[src/rtl/time_code_pkg.sv]
// Shared definitions for the time-encoded link: decoder FSM states and default link constants.
package time_code_pkg;

  typedef enum logic [1:0] {
    TD_IDLE,
    TD_WAIT,
    TD_MEAS,
    TD_DONE
  } td_state_e;

  localparam int unsigned TD_DATA_W   = 2;
  localparam int unsigned TD_UNIT_CYC = 4;

endpackage

[src/rtl/time_decoder_if.sv]
// Symbol-level signals between the time-encoded link front end and the decoder.
interface time_decoder_if
  import time_code_pkg::*;
#(
  parameter int unsigned DATA_W = TD_DATA_W
);
  logic              start;
  logic              tin;
  logic [DATA_W-1:0] dout;
  logic              valid;
  logic              err;

  modport master (
    output start,
    output tin,
    input  dout,
    input  valid,
    input  err
  );

  modport slave (
    input  start,
    input  tin,
    output dout,
    output valid,
    output err
  );
endinterface

[src/rtl/pulse_quantizer.sv]
// Rounds a measured pulse width to the nearest encoder time unit and saturates to the code range.
module pulse_quantizer #(
  parameter int unsigned DATA_W   = 2,
  parameter int unsigned UNIT_CYC = 4,
  parameter int unsigned CNT_W    = 5
) (
  input  logic [CNT_W-1:0]  width,
  output logic [DATA_W-1:0] code,
  output logic              err
);
  localparam int unsigned CMAX = 2 ** DATA_W - 1;

  // One extra bit keeps width + UNIT_CYC/2 from wrapping.
  logic [CNT_W:0] q;

  // Round to nearest unit, then flag glitches and over-range pulses.
  always_comb begin
    q    = ({1'b0, width} + (CNT_W + 1)'(UNIT_CYC / 2)) / (CNT_W + 1)'(UNIT_CYC);
    code = '0;
    err  = 1'b0;
    if (q == '0) begin
      err = 1'b1;
    end else if (q > (CNT_W + 1)'(CMAX)) begin
      code = DATA_W'(CMAX);
      err  = 1'b1;
    end else begin
      code = q[DATA_W-1:0];
    end
  end
endmodule

[src/rtl/time_decoder.sv]
// Measures each tin high pulse inside a window opened by start and recovers the symbol code.
// Optional TIME_DECODER_SYNC_EN: 2-flop tin synchronizer, with start delayed to match.
module time_decoder
  import time_code_pkg::*;
#(
  parameter int unsigned DATA_W     = TD_DATA_W,
  parameter int unsigned UNIT_CYC   = TD_UNIT_CYC,
  parameter int unsigned WINDOW_CYC = 20,
  parameter int unsigned CNT_W      = $clog2(WINDOW_CYC + 1)
) (
  input logic           clk,
  input logic           rst_n,
  time_decoder_if.slave bus
);
  localparam int unsigned CMAX = 2 ** DATA_W - 1;
  localparam logic [CNT_W-1:0] WidthMax = {CNT_W{1'b1}};
  localparam logic [CNT_W-1:0] WinLast  = CNT_W'(WINDOW_CYC - 1);

  logic tin_s;
  logic start_s;

`ifdef TIME_DECODER_SYNC_EN
  logic [1:0] tin_sync_q;
  logic [1:0] start_dly_q;

  // Synchronize tin; delay start equally so the window stays aligned with the pulse.
  always_ff @(posedge clk or negedge rst_n) begin
    if (!rst_n) begin
      tin_sync_q  <= '0;
      start_dly_q <= '0;
    end else begin
      tin_sync_q  <= {tin_sync_q[0], bus.tin};
      start_dly_q <= {start_dly_q[0], bus.start};
    end
  end

  assign tin_s   = tin_sync_q[1];
  assign start_s = start_dly_q[1];
`else
  assign tin_s   = bus.tin;
  assign start_s = bus.start;
`endif

  td_state_e         state_q, state_d;
  logic [CNT_W-1:0]  win_cnt_q, win_cnt_d;
  logic [CNT_W-1:0]  width_q, width_d;
  logic              busy_hit_q, busy_hit_d;
  logic [DATA_W-1:0] res_code_q, res_code_d;
  logic              res_err_q, res_err_d;
  logic [DATA_W-1:0] dout_q, dout_d;
  logic              valid_q, valid_d;
  logic              err_q, err_d;

  logic [DATA_W-1:0] q_code;
  logic              q_err;
  logic              win_last;

  pulse_quantizer #(
    .DATA_W  (DATA_W),
    .UNIT_CYC(UNIT_CYC),
    .CNT_W   (CNT_W)
  ) u_quant (
    .width(width_q),
    .code (q_code),
    .err  (q_err)
  );

  assign win_last = (win_cnt_q >= WinLast);

  // Next-state, counters and result capture.
  always_comb begin
    state_d    = state_q;
    win_cnt_d  = win_cnt_q;
    width_d    = width_q;
    busy_hit_d = busy_hit_q;
    res_code_d = res_code_q;
    res_err_d  = res_err_q;
    dout_d     = dout_q;
    valid_d    = 1'b0;
    err_d      = err_q;
    unique case (state_q)
      TD_IDLE: begin
        if (start_s) begin
          win_cnt_d = '0;
          width_d   = '0;
          state_d   = TD_WAIT;
        end
      end
      TD_WAIT: begin
        win_cnt_d  = win_cnt_q + CNT_W'(1);
        busy_hit_d = busy_hit_q | start_s;
        if (tin_s && win_last) begin
          // Rising edge on the very last window cycle cannot be measured.
          res_code_d = DATA_W'(CMAX);
          res_err_d  = 1'b1;
          state_d    = TD_DONE;
        end else if (tin_s) begin
          width_d = CNT_W'(1);
          state_d = TD_MEAS;
        end else if (win_last) begin
          res_code_d = '0;
          res_err_d  = 1'b0;
          state_d    = TD_DONE;
        end
      end
      TD_MEAS: begin
        win_cnt_d  = win_cnt_q + CNT_W'(1);
        busy_hit_d = busy_hit_q | start_s;
        if (!tin_s) begin
          res_code_d = q_code;
          res_err_d  = q_err;
          state_d    = TD_DONE;
        end else if (win_last) begin
          res_code_d = DATA_W'(CMAX);
          res_err_d  = 1'b1;
          state_d    = TD_DONE;
        end else if (width_q != WidthMax) begin
          width_d = width_q + CNT_W'(1);
        end
      end
      TD_DONE: begin
        valid_d    = 1'b1;
        dout_d     = res_code_q;
        err_d      = res_err_q | busy_hit_q | start_s;
        busy_hit_d = 1'b0;
        state_d    = TD_IDLE;
      end
    endcase
  end

  // State and registered outputs; reset discards any partial measurement.
  always_ff @(posedge clk or negedge rst_n) begin
    if (!rst_n) begin
      state_q    <= TD_IDLE;
      win_cnt_q  <= '0;
      width_q    <= '0;
      busy_hit_q <= 1'b0;
      res_code_q <= '0;
      res_err_q  <= 1'b0;
      dout_q     <= '0;
      valid_q    <= 1'b0;
      err_q      <= 1'b0;
    end else begin
      state_q    <= state_d;
      win_cnt_q  <= win_cnt_d;
      width_q    <= width_d;
      busy_hit_q <= busy_hit_d;
      res_code_q <= res_code_d;
      res_err_q  <= res_err_d;
      dout_q     <= dout_d;
      valid_q    <= valid_d;
      err_q      <= err_d;
    end
  end

  assign bus.dout  = dout_q;
  assign bus.valid = valid_q;
  assign bus.err   = err_q;
endmodule

[src/flat_wrapper.sv]
// flat-port wrapper written by rule: the top's interface ports become plain ports
module time_decoder_flat import time_code_pkg::*;
#(
  parameter int unsigned DATA_W     = TD_DATA_W,
  parameter int unsigned UNIT_CYC   = TD_UNIT_CYC,
  parameter int unsigned WINDOW_CYC = 20,
  parameter int unsigned CNT_W      = $clog2(WINDOW_CYC + 1)
)
  (clk, rst_n, bus_start, bus_tin, bus_dout, bus_valid, bus_err);
  time_decoder_if #(.DATA_W(DATA_W)) bus_i ();
  input logic clk;
  input logic rst_n;
  input wire logic [$bits(bus_i.start)-1:0] bus_start;
  input wire logic [$bits(bus_i.tin)-1:0] bus_tin;
  output wire logic [$bits(bus_i.dout)-1:0] bus_dout;
  output wire logic [$bits(bus_i.valid)-1:0] bus_valid;
  output wire logic [$bits(bus_i.err)-1:0] bus_err;
  assign bus_i.start = bus_start;
  assign bus_i.tin = bus_tin;
  assign bus_dout = bus_i.dout;
  assign bus_valid = bus_i.valid;
  assign bus_err = bus_i.err;
  time_decoder #(.DATA_W(DATA_W), .UNIT_CYC(UNIT_CYC), .WINDOW_CYC(WINDOW_CYC), .CNT_W(CNT_W)) u_core (.clk(clk), .rst_n(rst_n), .bus(bus_i));
endmodule
[config.mk]
export PLATFORM = ihp-sg13g2
export DESIGN_NAME = time_decoder_flat
export DESIGN_NICKNAME = d
export VERILOG_FILES = /design/src/rtl/time_code_pkg.sv /design/src/rtl/time_decoder_if.sv /design/src/rtl/pulse_quantizer.sv /design/src/rtl/time_decoder.sv /design/src/flat_wrapper.sv
export SDC_FILE = /design/constraint.sdc
export NUM_CORES = 1
export LEC_CHECK = 0
export ABC_AREA = 1
export BUFFER_PORTS_ARGS = -buffer_cell sg13g2_buf_1
export CORE_MARGIN = 24
export CORE_UTILIZATION = 37
export CTS_CLUSTER_DIAMETER = 200
export DETAILED_ROUTE_END_ITERATION = 12
export PLACE_DENSITY = 0.55
export SYNTH_ARGS = -nofsm -noshare
export SYNTH_HDL_FRONTEND = slang
export SYNTH_SLANG_ARGS = --single-unit
[constraint.sdc]
create_clock -name clk -period 0.97 [get_ports clk]
set_clock_uncertainty 0.05 [all_clocks]
set_input_delay 0.097 -clock clk [delete_from_list [all_inputs] [get_ports clk]]
set_output_delay 0.097 -clock clk [all_outputs]
set_load 0.01 [all_outputs]
* Yosys cells after proc, flatten, opt, wreduce, memory -nomap -nowiden
Index checks and enable logic that the tools add are counted.
** Storage, ports and cells
- Register bits :: 20
- Input port bits :: 4
- Output and inout port bits :: 4
- Logic and storage cells :: 73
** Cells by class
- Add/subtract/negate cells :: 3
- Order comparisons :: 2
- Equal/unequal tests :: 13
- Multiplexer cells :: 32
- Bitwise gates (word level) :: 3
- Reductions and logical operators :: 11
** Operators by type and width (count)
- $mux 5 :: 6
- $mux 2 :: 12
- $pmux 5 s3 :: 1
- $add 5x1->5 const B :: 2
- $ne 2x2->1 const B :: 5
- $pmux 5 s2 :: 1
- $mux 1 :: 8
- $pmux 2 s4 :: 1
- $reduce_and 7->1 :: 1
- $add 5x2->6 const B :: 1
- $logic_not 6->1 :: 1
- $ne 3x2->1 const B :: 2
- $reduce_bool 2->1 :: 3
- $ge 5x5->1 const B :: 1
- $ne 5x5->1 const B :: 1
- $eq 2x2->1 const B :: 2
- $gt 4x2->1 const B :: 1
- $pmux 1 s2 :: 2
- $pmux 2 s2 :: 1
- $reduce_and 4->1 :: 1
- $ne 3x1->1 const B :: 1
- $or 1x1->1 :: 3
- $reduce_bool 3->1 :: 1
- $eq 2x1->1 const B :: 1
- 5 further kinds :: 5

* Longest topological paths before layout
Gate-level depths: netlist of run 1.
- Depth after elaboration :: 6
- Mapped depth :: 9
- Mapped depth without buffers :: 9

* Hierarchy
A second synthesis of run 1 with hierarchy kept.
** Unflattened totals
- Cell total of the unflattened synthesis :: 134
- Area total of the unflattened synthesis :: 1984.8 sq um
** By module, submodules not included
- time_decoder :: times used 1, cells an instance 122, area each 1876.0 sq um, seq. area each 979.8 sq um
- pulse_quantizer :: times used 1, cells an instance 12, area each 108.9 sq um, seq. area each 0.0 sq um

* Worst setup path before layout of run 1
No wires, ideal clock.
- Kind :: register -> register
- Start point :: reg u_core.state_q[1]
- End point :: reg u_core.res_code_q[0]
- Setup time :: 0.131 ns
- Data arrival time :: 0.793 ns
- Required time :: 0.789 ns
- Path slack :: -0.004 ns
- Stages on the path, launching flop included :: 9
- Path buffers :: 0
- Clock period less this slack :: 0.974 ns
- Cell sequence :: dfrbpq_1 > inv_4 > nor2_2 > nor2_2 > inv_4 > nand2_2 > o21ai_1 > nand2_1 > o21ai_1
** Between the ends
- Cells in the longest elaborated chain, start to end :: 3
- Elaborated cells on any way between the ends :: 8
- Those cells by class :: 5 x eq/ne; 1 x mux; 2 x reduce/logical
** RTL lines
- from (decl) :: RTL line time_decoder.sv:44 : td_state_e state_q, state_d;
- from (signal assigned) :: RTL line time_decoder.sv:144 : state_q <= state_d;
- $eq 2x1->1 / $eq 2x2->1 (equally long branches) :: RTL line time_decoder.sv:81 : unique case (state_q)
- $ne 3x1->1 (no source line), or another cell as far along
- $reduce_and 4->1 (no source line)
- to (signal assigned) :: RTL line time_decoder.sv:148 : res_code_q <= res_code_d;
- to (decl) :: RTL line time_decoder.sv:48 : logic [DATA_W-1:0] res_code_q, res_code_d;
Parallel ways exist; a longest one is shown, timed or not.
A chain may end at the register's enable or synchronous reset.

* Worst setup path after layout of run 1
- Start point :: reg u_core.state_q[0]
- End point :: reg u_core.width_q[3]
** Between the ends
- Cells in the longest elaborated chain, start to end :: 3
- Elaborated cells on any way between the ends :: 12
- Those cells by class :: 8 x eq/ne; 1 x mux; 3 x reduce/logical
** RTL lines
- $eq 2x2->1, or another cell as far along :: RTL line time_decoder.sv:81
- $ne 2x2->1 (no source line), or another cell as far along
- $reduce_and 7->1 (no source line)
- to (signal assigned) :: RTL line time_decoder.sv:146 : width_q <= width_d;
- to (decl) :: RTL line time_decoder.sv:46 : logic [CNT_W-1:0] width_q, width_d;
Parallel ways exist; a longest one is shown, timed or not.

==> results of run 1 <==
==> sequential cells by signal (all words and copies together), names as in the netlist <==
signal             cells
u_core.res_err_q       1
u_core.win_cnt_q       5
u_core.bus.dout        2
u_core.bus.valid       1
u_core.res_code_q      2
u_core.busy_hit_q      1
u_core.bus.err         1
u_core.state_q         2
u_core.width_q         5
==> critical path: cells and delay by family, from the launching register on <==
kind	cells	cell delay, ns
simple gates	8	0.62
flops	1	0.20
buf+inv	1	0.04
==> power by group through the flow <==
stage | logic [mW] | registers (mW) | clock network, mW
after floorplan | 0.719 | 1.72 | 0
after global placement | 1.10 | 1.70 | 0
after detailed placement | 1.12 | 1.70 | 0
after CTS | 1.23 | 1.70 | 0.429
after global routing | 1.45 | 1.73 | 0.464
final | 1.29 | 1.70 | 0.412
==> final cells by class <==
| cell class | count | area, sq um | share of cell area, % |
|---|---|---|---|
| Multi-Input combinational cell | 93 | 852.8 | 35.55 |
| Clock buffer | 8 | 94.35 | 3.933 |
| Timing Repair Buffer | 38 | 304.8 | 12.71 |
| Sequential cell | 20 | 985.2 | 41.07 |
| Inverter | 25 | 161.5 | 6.732 |
==> synth_stat cells <==
library cell / instances / area [sq um]
a21oi_2: 1 / 14.52
a22oi_1: 1 / 10.85
xor2_1: 1 / 14.52
mux2_1: 1 / 18.14
nand4_1: 1 / 10.89
inv_2: 1 / 7.258
nor2_2: 5 / 54.43
nor3_1: 10 / 90.72
inv_1: 22 / 119.8
o21ai_1: 12 / 108.9
nand2_2: 4 / 43.55
nand2_1: 18 / 130.6
a21oi_1: 7 / 63.50
a21o_1: 1 / 12.70
nor2_1: 20 / 145.2
inv_4: 2 / 21.77
nor2b_1: 5 / 45.36
nor3_2: 1 / 16.33
nand3_1: 4 / 36.29
nand3b_1: 1 / 12.70
dfrbpq_1: 20 / 979.8
==> per-layer routing <==
metal	vias to the layer above	part of all wire, %
Metal4	0	2.3
Metal2	416	51
Metal5	-	0
Metal1	543	-
Metal3	9	46
==> path summary, 6_finish.rpt <==
kind | endpoint | start | slack, ns
hold reg to reg | u_core.bus.err$_DFFE_PN0P_ | u_core.bus.err$_DFFE_PN0P_ | 0.24
hold / removal | u_core.state_q[0]$_DFFE_PN0P_ | bus_start | 0.07
max in group asynchronous | u_core.bus.valid$_DFF_PN0_ | rst_n | 0.49
setup reg to reg | u_core.width_q[3]$_DFFE_PN0P_ | u_core.state_q[0]$_DFFE_PN0P_ | -0.06
setup / recovery | u_core.width_q[3]$_DFFE_PN0P_ | u_core.state_q[0]$_DFFE_PN0P_ | -0.06
min in group asynchronous | u_core.width_q[1]$_DFFE_PN0P_ | rst_n | 0.17
==> cell families (layout without fill, tap and decap cells) <==
group / count (synthesis) / count (layout) / share of synthesized area (%)
xor gates and xnor gates: 1 / 1 / 0.7414
AOI/OAI and AO/OA: 22 / 22 / 10.75
buffers and inverters: 25 / 71 / 7.600
and+or+nand+nor: 69 / 69 / 29.94
DFF: 20 / 20 / 50.05
muxes: 1 / 1 / 0.9268
==> what timing repair did <==
action	CTS	global route
pin swaps	8	10
setup buffers	7	4
hold buffers	0	0
gates resized for setup	9	6
setup endpoints to repair	8	13
==> impl_metrics.py, run 1 <==
metrics = {
    "run_status": {
        "outcome": "complete, but fails checks",
        "violations": "setup timing",
    },
    "sta": {
        "min_period_over_period_pct": 105.8,
        "setup-tns-final_ns": -0.3080,
        "fin_ws_ns": -0.05601,
        "timing.slew.headroom_pct": 90.65,
        "fin_hold_ws_ns": 0.06562,
        "slew_violations": 0,
        "fin_crit_ns": 1.026,
        "tightest_slew_ns": 0.2343,
        "fmax_mhz": 974.7,
        "fanout_violations": 0,
        "setup_violations": 8,
        "finalHoldViolCount": 0,
        "rsz0062_at_grt": "true",
    },
    "critical_path": {
        "critPathSlowestCell": "dfrbpq_2",
        "crit_path_frequent_cell": "nor2_2",
        "required_ns": 0.99,
        "worstSetupPathType": "reg -> reg",
        "slowest_delay_ns": 0.20,
        "critical_path.endpoint_type": "register",
        "startpoint_type": "register",
        "worstPathMaxFanout": 6,
        "crit_chain": "inv_2 -> nor2_2 -> nor2_2 -> nor2_2 -> nor2_2 -> nand2_2 -> nor2_2 -> nor2b_1 -> nor2_1",
        "ff2ff_path_depth": 9,
        "worstPathArrival_ns": 1.05,
    },
    "grt": {
        "grt_pass1_wl_microns": 5284,
        "top_usage_layer": "Metal2",
        "grt_max_degree": 9,
        "overflow": 0,
        "grt_antenna_before_repair": 0,
        "grt_pass1_vias": 1003,
        "metal4_usage_pct": 0,
        "use_metal2_pct": 7.607,
        "grtUsagemetal3_pct": 5.822,
        "grt_usage_pct": 3.310,
    },
    "die": {
        "pin_count": 8,
        "die_area_sq_mm": 0.01458,
        "fp.dieH_microns": 120.7,
        "die_w_microns": 120.7,
        "taps": 0,
        "rows": 18,
        "coreArea_sq_mm": 0.004932,
        "initial_utilization_pct": 39.70,
    },
    "yosys": {
        "netlist_area_sq_mm": 0.001958,
        "ys_types": 21,
        "ys_seq_elements": 20,
        "syn_inst": 138,
        "yosys_warnings": 1,
        "syn_avg_cell_area_sq_um": 14.19,
        "syn_nets": 142,
        "yosysSeqAreaShare_pct": 50.05,
    },
    "power": {
        "switching_share_pct": 29.81,
        "power_density_mw_per_mm2": 1420,
        "total_power_mw": 3.406,
        "p_leak_nw": 167.2,
        "clockPowerShare_pct": 12.1,
        "internal-power_mw": 2.390,
        "p_seq_share_pct": 49.9,
        "power_frac_comb_pct": 38.0,
        "ir_drop_uv": 11200,
        "power.switching_mw": 1.015,
    },
    "finish": {
        "area_growth_pct": 22.52,
        "fin_cells": 184,
        "nNetsFinal": 187,
        "mostFrequentLayoutCells": "buf_1, inv_1, nor2_1, dfrbpq_1, nand2_1",
        "stdcell_area_sq_mm": 0.002399,
        "fill_cells": 311,
        "n_antenna_cell": 0,
        "mostFrequentLayoutCell": "buf_1",
        "fin_util_pct": 48.64,
        "layout-drive-gt1-share_pct": 19.57,
    },
    "cts": {
        "clk_latency_ns": 0.19,
        "root_buffer": "buf_4",
        "cts.sink_count": 20,
        "cts_tree": "built",
        "clkTransAtPathRegs_ns": 0.04,
        "clockBufferDepth": 2,
        "cts_buffers": 5,
        "htree_levels": 2,
    },
    "flow_run": {
        "drv_cap": 0,
    },
    "place": {
        "place.gp.congestion": 0.4466,
        "place_worst_setup_slack_ns": -0.08109,
        "portBuffers": 7,
        "placed_area_sq_mm": 0.002168,
        "dpl.hpwl_microns": 2401,
        "place_inst": 165,
    },
    "route": {
        "viasPerCell": 5.261,
        "ant_nets": 0,
        "num_vias": 968,
        "drc": 0,
        "wl_metal4_microns": 74,
        "wl_metal2_microns": 1621,
        "drtIter0Drc": 28,
        "wl_metal3_microns": 1460,
        "wl_per_cell_microns": 17.15,
        "drt_wl_total_microns": 3156,
        "first_pass_iters": 4,
    },
    "min_path": {
        "hold_depth": 3,
        "hold_path_class": "in -> reg",
    },
}
No activity file was read; power rests on OpenSTA's default activity.
==> run 2, diff against run 1 <==
- clock period: 0.97 -> 0.9 ns (I/O delays scaled with it)
==> run 2 against run 1 <==
- the run still ends with setup timing unresolved
- final area rose by 9.4%
- critical path type unchanged
- first-iteration DRC count rose to 2.8 times the previous value
- utilization rose by 4.6 points
- total power rose by 15%
- sequential share of layout area fell by 3.4 points
- global-route usage rose by 0.12 points
- largest cell class unchanged
- non-clock buffer count rose by 20
- critical path depth did not move
==> impl_metrics.py, run 2 (synthesis gave the netlist of run 1 again) <==
metrics = {
    "flow_run": {
        "drv_cap": 0,
    },
    "run_status": {
        "outcome": "complete, but fails checks",
        "violations": "setup timing",
    },
    "cts": {
        "clk_latency_ns": 0.19,
        "cts_tree": "built",
        "clkTransAtPathRegs_ns": 0.05,
        "htree_levels": 2,
        "cts.sink_count": 20,
        "root_buffer": "buf_4",
        "cts_buffers": 5,
        "clockBufferDepth": 2,
    },
    "route": {
        "viasPerCell": 5.402,
        "ant_nets": 0,
        "num_vias": 1102,
        "drc": 0,
        "drt_wl_total_microns": 3537,
        "first_pass_iters": 4,
        "drtIter0Drc": 78,
        "wl_per_cell_microns": 17.34,
    },
    "place": {
        "place.gp.congestion": 0.4472,
        "portBuffers": 7,
        "place_inst": 182,
        "placed_area_sq_mm": 0.002295,
        "place_worst_setup_slack_ns": -0.1590,
        "dpl.hpwl_microns": 2443,
    },
    "sta": {
        "fin_crit_ns": 1.036,
        "fin_hold_ws_ns": 0.05721,
        "min_period_over_period_pct": 115.1,
        "rsz0062_at_grt": "true",
        "tightest_slew_ns": 0.2079,
        "fanout_violations": 0,
        "finalHoldViolCount": 0,
        "fmax_mhz": 965.2,
        "setup_violations": 13,
        "timing.slew.headroom_pct": 91.71,
        "slew_violations": 0,
        "fin_ws_ns": -0.1360,
    },
    "finish": {
        "reg_top3": "u_core.width_q: 5 flops, u_core.win_cnt_q: 5 flops",
        "area_growth_pct": 34.01,
        "fill_cells": 285,
        "fin_cells": 204,
        "stdcell_area_sq_mm": 0.002624,
        "nNetsFinal": 207,
        "mostFrequentLayoutCells": "buf_1, inv_1, nor2_1, dfrbpq_1, nand2_1",
        "layout-drive-gt1-share_pct": 26.96,
        "n_antenna_cell": 0,
        "mostFrequentLayoutCell": "buf_1",
    },
    "power": {
        "ir_drop_uv": 13330,
        "switching_share_pct": 30.17,
        "internal-power_mw": 2.746,
        "p_leak_nw": 159.8,
        "power_frac_comb_pct": 42.0,
        "power.switching_mw": 1.186,
        "total_power_mw": 3.933,
        "clockPowerShare_pct": 11.6,
        "p_seq_share_pct": 46.5,
        "power_density_mw_per_mm2": 1499,
    },
    "grt": {
        "overflow": 0,
        "grt_usage_pct": 3.431,
        "grt_pass1_wl_microns": 5565,
        "grt_pass1_vias": 1049,
        "grt_antenna_before_repair": 0,
        "grt_max_degree": 8,
    },
    "die": {
        "rows": 18,
        "coreArea_sq_mm": 0.004932,
        "pin_count": 8,
        "taps": 0,
        "die_w_microns": 120.7,
        "die_area_sq_mm": 0.01458,
        "fp.dieH_microns": 120.7,
        "initial_utilization_pct": 39.70,
    },
    "critical_path": {
        "startpoint_type": "register",
        "required_ns": 0.93,
        "reg2reg_from": "u_core.state_q[1]$_DFFE_PN0P_",
        "critical_path.endpoint_type": "register",
        "r2r_slack_ns": -0.14,
        "timing.rr.end": "u_core.res_code_q[0]$_DFFE_PN0P_",
        "ff2ff_path_depth": 9,
        "worstSetupPathType": "reg -> reg",
        "worstPathArrival_ns": 1.06,
        "worstPathMaxFanout": 5,
    },
    "min_path": {
        "holdPathEnd": "u_core.state_q[0]$_DFFE_PN0P_",
        "hold_path_class": "in -> reg",
        "holdCritStartpoint": "bus_start",
        "hold_depth": 3,
    },
}
==> run 2: metal layers <==
| metal | share of wire (%) | global-route usage (%) | wire (microns) | vias up |
|---|---|---|---|---|
| Metal1 | - | - | - | 584 |
| Metal2 | 52 | 8.358 | 1831 | 480 |
| Metal3 | 44 | 5.672 | 1546 | 38 |
| Metal4 | 4.5 | 0 | 158 | 0 |
| Metal5 | 0 | 0 | 0 | - |
==> run 2: timing repair <==
action / CTS / global route
pin swaps: 6 / 11
gates resized for setup: 10 / 21
gates cloned: 0 / 0
endpoints found under the setup margin: 13 / 14
setup buffers: 10 / 5
hold buffers: 0 / 0
==> run 2: final cells by class <==
| class | count | area [sq um] | share of cell area [%] |
|---|---|---|---|
| Sequential cell | 20 | 988.8 | 37.69 |
| Multi-Input combinational cell | 93 | 889.1 | 33.89 |
| Timing Repair Buffer | 58 | 495.3 | 18.88 |
| Clock buffer | 8 | 94.35 | 3.596 |
| Inverter | 25 | 156.0 | 5.947 |
==> run 2: worst max-delay path, stage by stage, from the launching register on <==
cell and delay (ns):
dfrbpq_2 0.21, inv_4 0.03, nor2_2 0.10, nor2_2 0.07, buf_2 0.10, inv_4 0.03, nand2_2 0.04, o21ai_1 0.09
buf_2 0.14, o21ai_1 0.05
==> run 2: how the worst max path moves through the flow <==
stage               slack, ns                     startpoint  cells past startpoint                                to
floorplan               -0.05  u_core.state_q[1]$_DFFE_PN0P_                      6  u_core.res_code_q[0]$_DFFE_PN0P_
global placement        -0.11  u_core.state_q[0]$_DFFE_PN0P_                      8     u_core.width_q[2]$_DFFE_PN0P_
detailed placement      -0.16  u_core.state_q[0]$_DFFE_PN0P_                      9  u_core.res_code_q[0]$_DFFE_PN0P_
CTS                      -0.1  u_core.state_q[1]$_DFFE_PN0P_                      9  u_core.res_code_q[0]$_DFFE_PN0P_
global route            -0.21  u_core.state_q[1]$_DFFE_PN0P_                      8     u_core.width_q[0]$_DFFE_PN0P_
finish                  -0.14  u_core.state_q[1]$_DFFE_PN0P_                      9  u_core.res_code_q[0]$_DFFE_PN0P_
==> run 2: power groups by stage <==
stage / Sequential (mW) / Clock [mW] / Combinational [mW]
finish: 1.83 / 0.455 / 1.65
floorplan: 1.85 / 0 / 0.775
CTS: 1.82 / 0.469 / 1.39
global route: 1.85 / 0.498 / 1.84
detailed placement: 1.82 / 0 / 1.29
global placement: 1.81 / 0 / 1.27
==> run 2: metrics by stage <==
stage | TNS, ns | util (%)
2_1_floorplan | -0.3403 | -
3_3_place_gp | -0.8585 | 46.54
3_5_place_dp | -1.327 | 46.54
4_1_cts | -0.7249 | 50.66
5_1_grt | -2.295 | 53.20
6_report | -1.244 | 53.20
==> run 3, diff against run 2 <==
- CORE_MARGIN: 24 -> 20
- SYNTH_HIERARCHICAL: default -> 1
==> run 3 against run 2 <==
- the flow still finishes with violations (setup timing)
- total power down 17%
- utilization decreased by 1.8 points
- sequential power shrank 6%
- die area decreased by 12%
- combinational power down 32%
- synthesized cell count is 2.9% lower
- non-clock buffer count shrank 6
- critical path type unchanged
- largest cell class unchanged
- largest power group unchanged
- highest routed layer unchanged
==> impl_metrics.py, run 3 <==
metrics = {
    "run_status": {
        "outcome": "complete, but fails checks",
        "violations": "setup timing",
    },
    "critical_path": {
        "worstSetupPathType": "reg -> reg",
        "timing.rr.end": "u_core/width_q[0]$_DFFE_PN0P_",
        "reg2reg_from": "u_core/width_q[1]$_DFFE_PN0P_",
        "required_ns": 0.92,
        "ff2ff_path_depth": 9,
        "critPathTopFamily": "simple AND/OR/NAND/NOR gates",
        "crit_buf_inv": 1,
        "critical_path.endpoint_type": "register",
        "crit_path_start": "u_core/width_q[1]$_DFFE_PN0P_",
        "worstPathMaxFanout": 5,
        "path_depth": 9,
        "startpoint_type": "register",
        "critPathSlowestCell": "dfrbpq_1",
        "worstPathArrival_ns": 1.00,
        "crit_path_frequent_cell": "nand2_2",
        "slowest_delay_ns": 0.20,
        "r2r_slack_ns": -0.08,
        "crit_chain": "nand2_2 -> nor2b_2 -> nand3_1 -> nand2_2 -> nand2_2 -> nand3_1 -> buf_4 -> nand2_1 -> nand2_1",
        "crit_end": "u_core/width_q[0]$_DFFE_PN0P_",
    },
    "yosys": {
        "synth_compound_area_share_pct": 11.33,
        "netlist_area_sq_mm": 0.001985,
        "synth-simple-area-share_pct": 30.71,
        "syn_nets": 138,
        "synth.area.top_cells": "dfrbpq_1, nand2_1, o21ai_1",
        "synthXorXnorAreaFrac_pct": 1.463,
        "yosys-top-cells-count": "nand2_1, dfrbpq_1, o21ai_1, inv_1, nor2_1",
        "yosys_warnings": 5,
        "yosysMostFrequentCell": "nand2_1",
        "ys_seq_elements": 20,
        "syn_avg_cell_area_sq_um": 14.81,
        "synthFlopType": "dfrbpq_1",
        "muxShareOfSynthArea_pct": 2.011,
        "synth_top_area_share_pct": 49.36,
        "ys_types": 21,
        "synth_comb_area_leader": "simple AND/OR/NAND/NOR gates",
        "synth_top_area_cell": "dfrbpq_1",
        "syn_inst": 134,
        "yosysSeqAreaShare_pct": 49.36,
    },
    "die": {
        "rows": 18,
        "initial_utilization_pct": 39.99,
        "fp.dieH_microns": 113.2,
        "coreArea_sq_mm": 0.004964,
        "die_w_microns": 113.2,
        "die_area_sq_mm": 0.01282,
        "pin_count": 8,
        "taps": 0,
    },
    "sta": {
        "fin_ws_ns": -0.07828,
        "fmax_mhz": 1022,
        "setup-tns-final_ns": -0.5505,
        "fanout_violations": 0,
        "timing.slew.headroom_pct": 90.96,
        "tightest_slew_ns": 0.2268,
        "rsz0062_at_grt": "true",
        "finalHoldViolCount": 0,
        "min_period_over_period_pct": 108.7,
        "setup_violations": 8,
        "fin_crit_ns": 0.9783,
        "slew_violations": 0,
        "fin_hold_ws_ns": 0.08683,
    },
    "route": {
        "num_vias": 1019,
        "drc": 0,
        "first_pass_iters": 4,
        "drtIter0Drc": 36,
        "drt_wl_total_microns": 3476,
        "ant_nets": 0,
        "viasPerCell": 5.307,
        "wl_per_cell_microns": 18.10,
    },
    "place": {
        "portBuffers": 7,
        "place_worst_setup_slack_ns": -0.1301,
        "place.gp.congestion": 0.4642,
        "dpl.hpwl_microns": 2697,
        "placed_area_sq_mm": 0.002357,
    },
    "power": {
        "p_leak_nw": 160.0,
        "power_density_mw_per_mm2": 1275,
        "switching_share_pct": 28.30,
        "internal-power_mw": 2.331,
        "power.switching_mw": 0.9203,
        "power_frac_comb_pct": 34.6,
        "p_seq_share_pct": 53.0,
        "ir_drop_uv": 7096,
        "clockPowerShare_pct": 12.5,
    },
    "grt": {
        "grt_antenna_before_repair": 0,
        "overflow": 0,
        "grt_pass1_wl_microns": 5832,
        "grt_max_degree": 9,
        "grt_usage_pct": 4.100,
        "grt_pass1_vias": 1055,
    },
    "finish": {
        "layout-drive-gt1-share_pct": 31.77,
        "area_growth_pct": 28.52,
        "nNetsFinal": 197,
        "reg_top3": "u_core/width_q: 5 flops, u_core/win_cnt_q: 5 flops",
        "fin_util_pct": 51.39,
        "mostFrequentLayoutCells": "buf_1, nand2_2, nand2_1, dfrbpq_1, o21ai_1",
        "stdcell_area_sq_mm": 0.002551,
        "mostFrequentLayoutCell": "buf_1",
        "n_antenna_cell": 0,
        "fill_cells": 315,
    },
    "min_path": {
        "hold_path_class": "in -> reg",
        "holdCritStartpoint": "bus_start",
    },
    "cts": {
        "clkTransAtPathRegs_ns": 0.04,
        "clockBufferDepth": 2,
        "cts_buffers": 5,
        "clk_latency_ns": 0.18,
        "cts_tree": "built",
        "htree_levels": 2,
        "root_buffer": "buf_4",
        "ctsHoldBuffers": 0,
        "cts.sink_count": 20,
    },
    "flow_run": {
        "drv_cap": 0,
    },
}
run 3: changes by cell type in the layout (fill, tap and decap cells not counted), moves of 4 or more:
cell,previous run,this run
inv_1,18,8
nand2_2,8,22
nor3_1,8,4
nand4_1,1,5
nand2b_1,0,4
nor2b_1,5,1
buf_1,47,41
nor2_2,9,3
nor2_1,16,8
run 3: per-layer routing:
| metal | vias up | global-route usage, % | part of all wire [%] | routed length [microns] |
|---|---|---|---|---|
| Metal2 | 438 | 10.51 | 56 | 1954 |
| Metal5 | - | 0 | 0 | 0 |
| Metal3 | 6 | 6.411 | 43 | 1499 |
| Metal4 | 0 | 0 | 0.66 | 23 |
| Metal1 | 575 | - | - | - |
run 3: timing repair:
item | 4_1_cts | 5_1_grt
gates resized for setup | 8 | 20
setup buffers | 2 | 3
pin swaps | 1 | 11
setup endpoints to repair | 9 | 12
run 3: cells by family after synthesis:
kind of cell    Yosys count
simple gates             71
buf+inv                  16
xor+xnor                  2
flops                    20
compound gates           23
mux                       2
run 3: metrics by stage:
step	cells	power (mW)
3_3_place_gp	183	2.689
6_report	192	3.251
5_1_grt	192	3.466
4_1_cts	191	3.186
3_5_place_dp	183	2.721
2_1_floorplan	134	2.299
run 3: worst min path at each step:
stage          slack [ns]                                to  depth (start not counted)
6_report             0.09     u_core/state_q[0]$_DFFE_PN0P_                          3
4_1_cts              0.08     u_core/state_q[0]$_DFFE_PN0P_                          3
3_5_place_dp         0.23  u_core/res_code_q[1]$_DFFE_PN0P_                          2
5_1_grt              0.09     u_core/state_q[0]$_DFFE_PN0P_                          3
3_3_place_gp         0.22     u_core/busy_hit_q$_DFFE_PN0P_                          2
2_1_floorplan        0.14    u_core/bus.dout[0]$_DFFE_PN0P_                          0
run 3: tightest hold or removal path, cell delays in order:
cell and delay [ns]:
buf_1 0.06, inv_1 0.05, a22oi_1 0.07
run 3: cell type report:
class	count	area [sq um]	share of cell area [%]
multi-input cells	98	961.6	37.70
inverters	16	105.2	4.125
flip-flops and latches	20	988.8	38.76
clock buffers	6	79.83	3.129
repair buffers	52	415.5	16.29
run 3: power groups by stage:
stage | combinational (mW) | sequential (mW) | clock [mW]
after global placement | 0.980 | 1.71 | 0
after global routing | 1.27 | 1.74 | 0.452
after detailed placement | 1.00 | 1.72 | 0
after CTS | 1.06 | 1.71 | 0.417
after floorplan | 0.563 | 1.74 | 0
final | 1.12 | 1.72 | 0.405
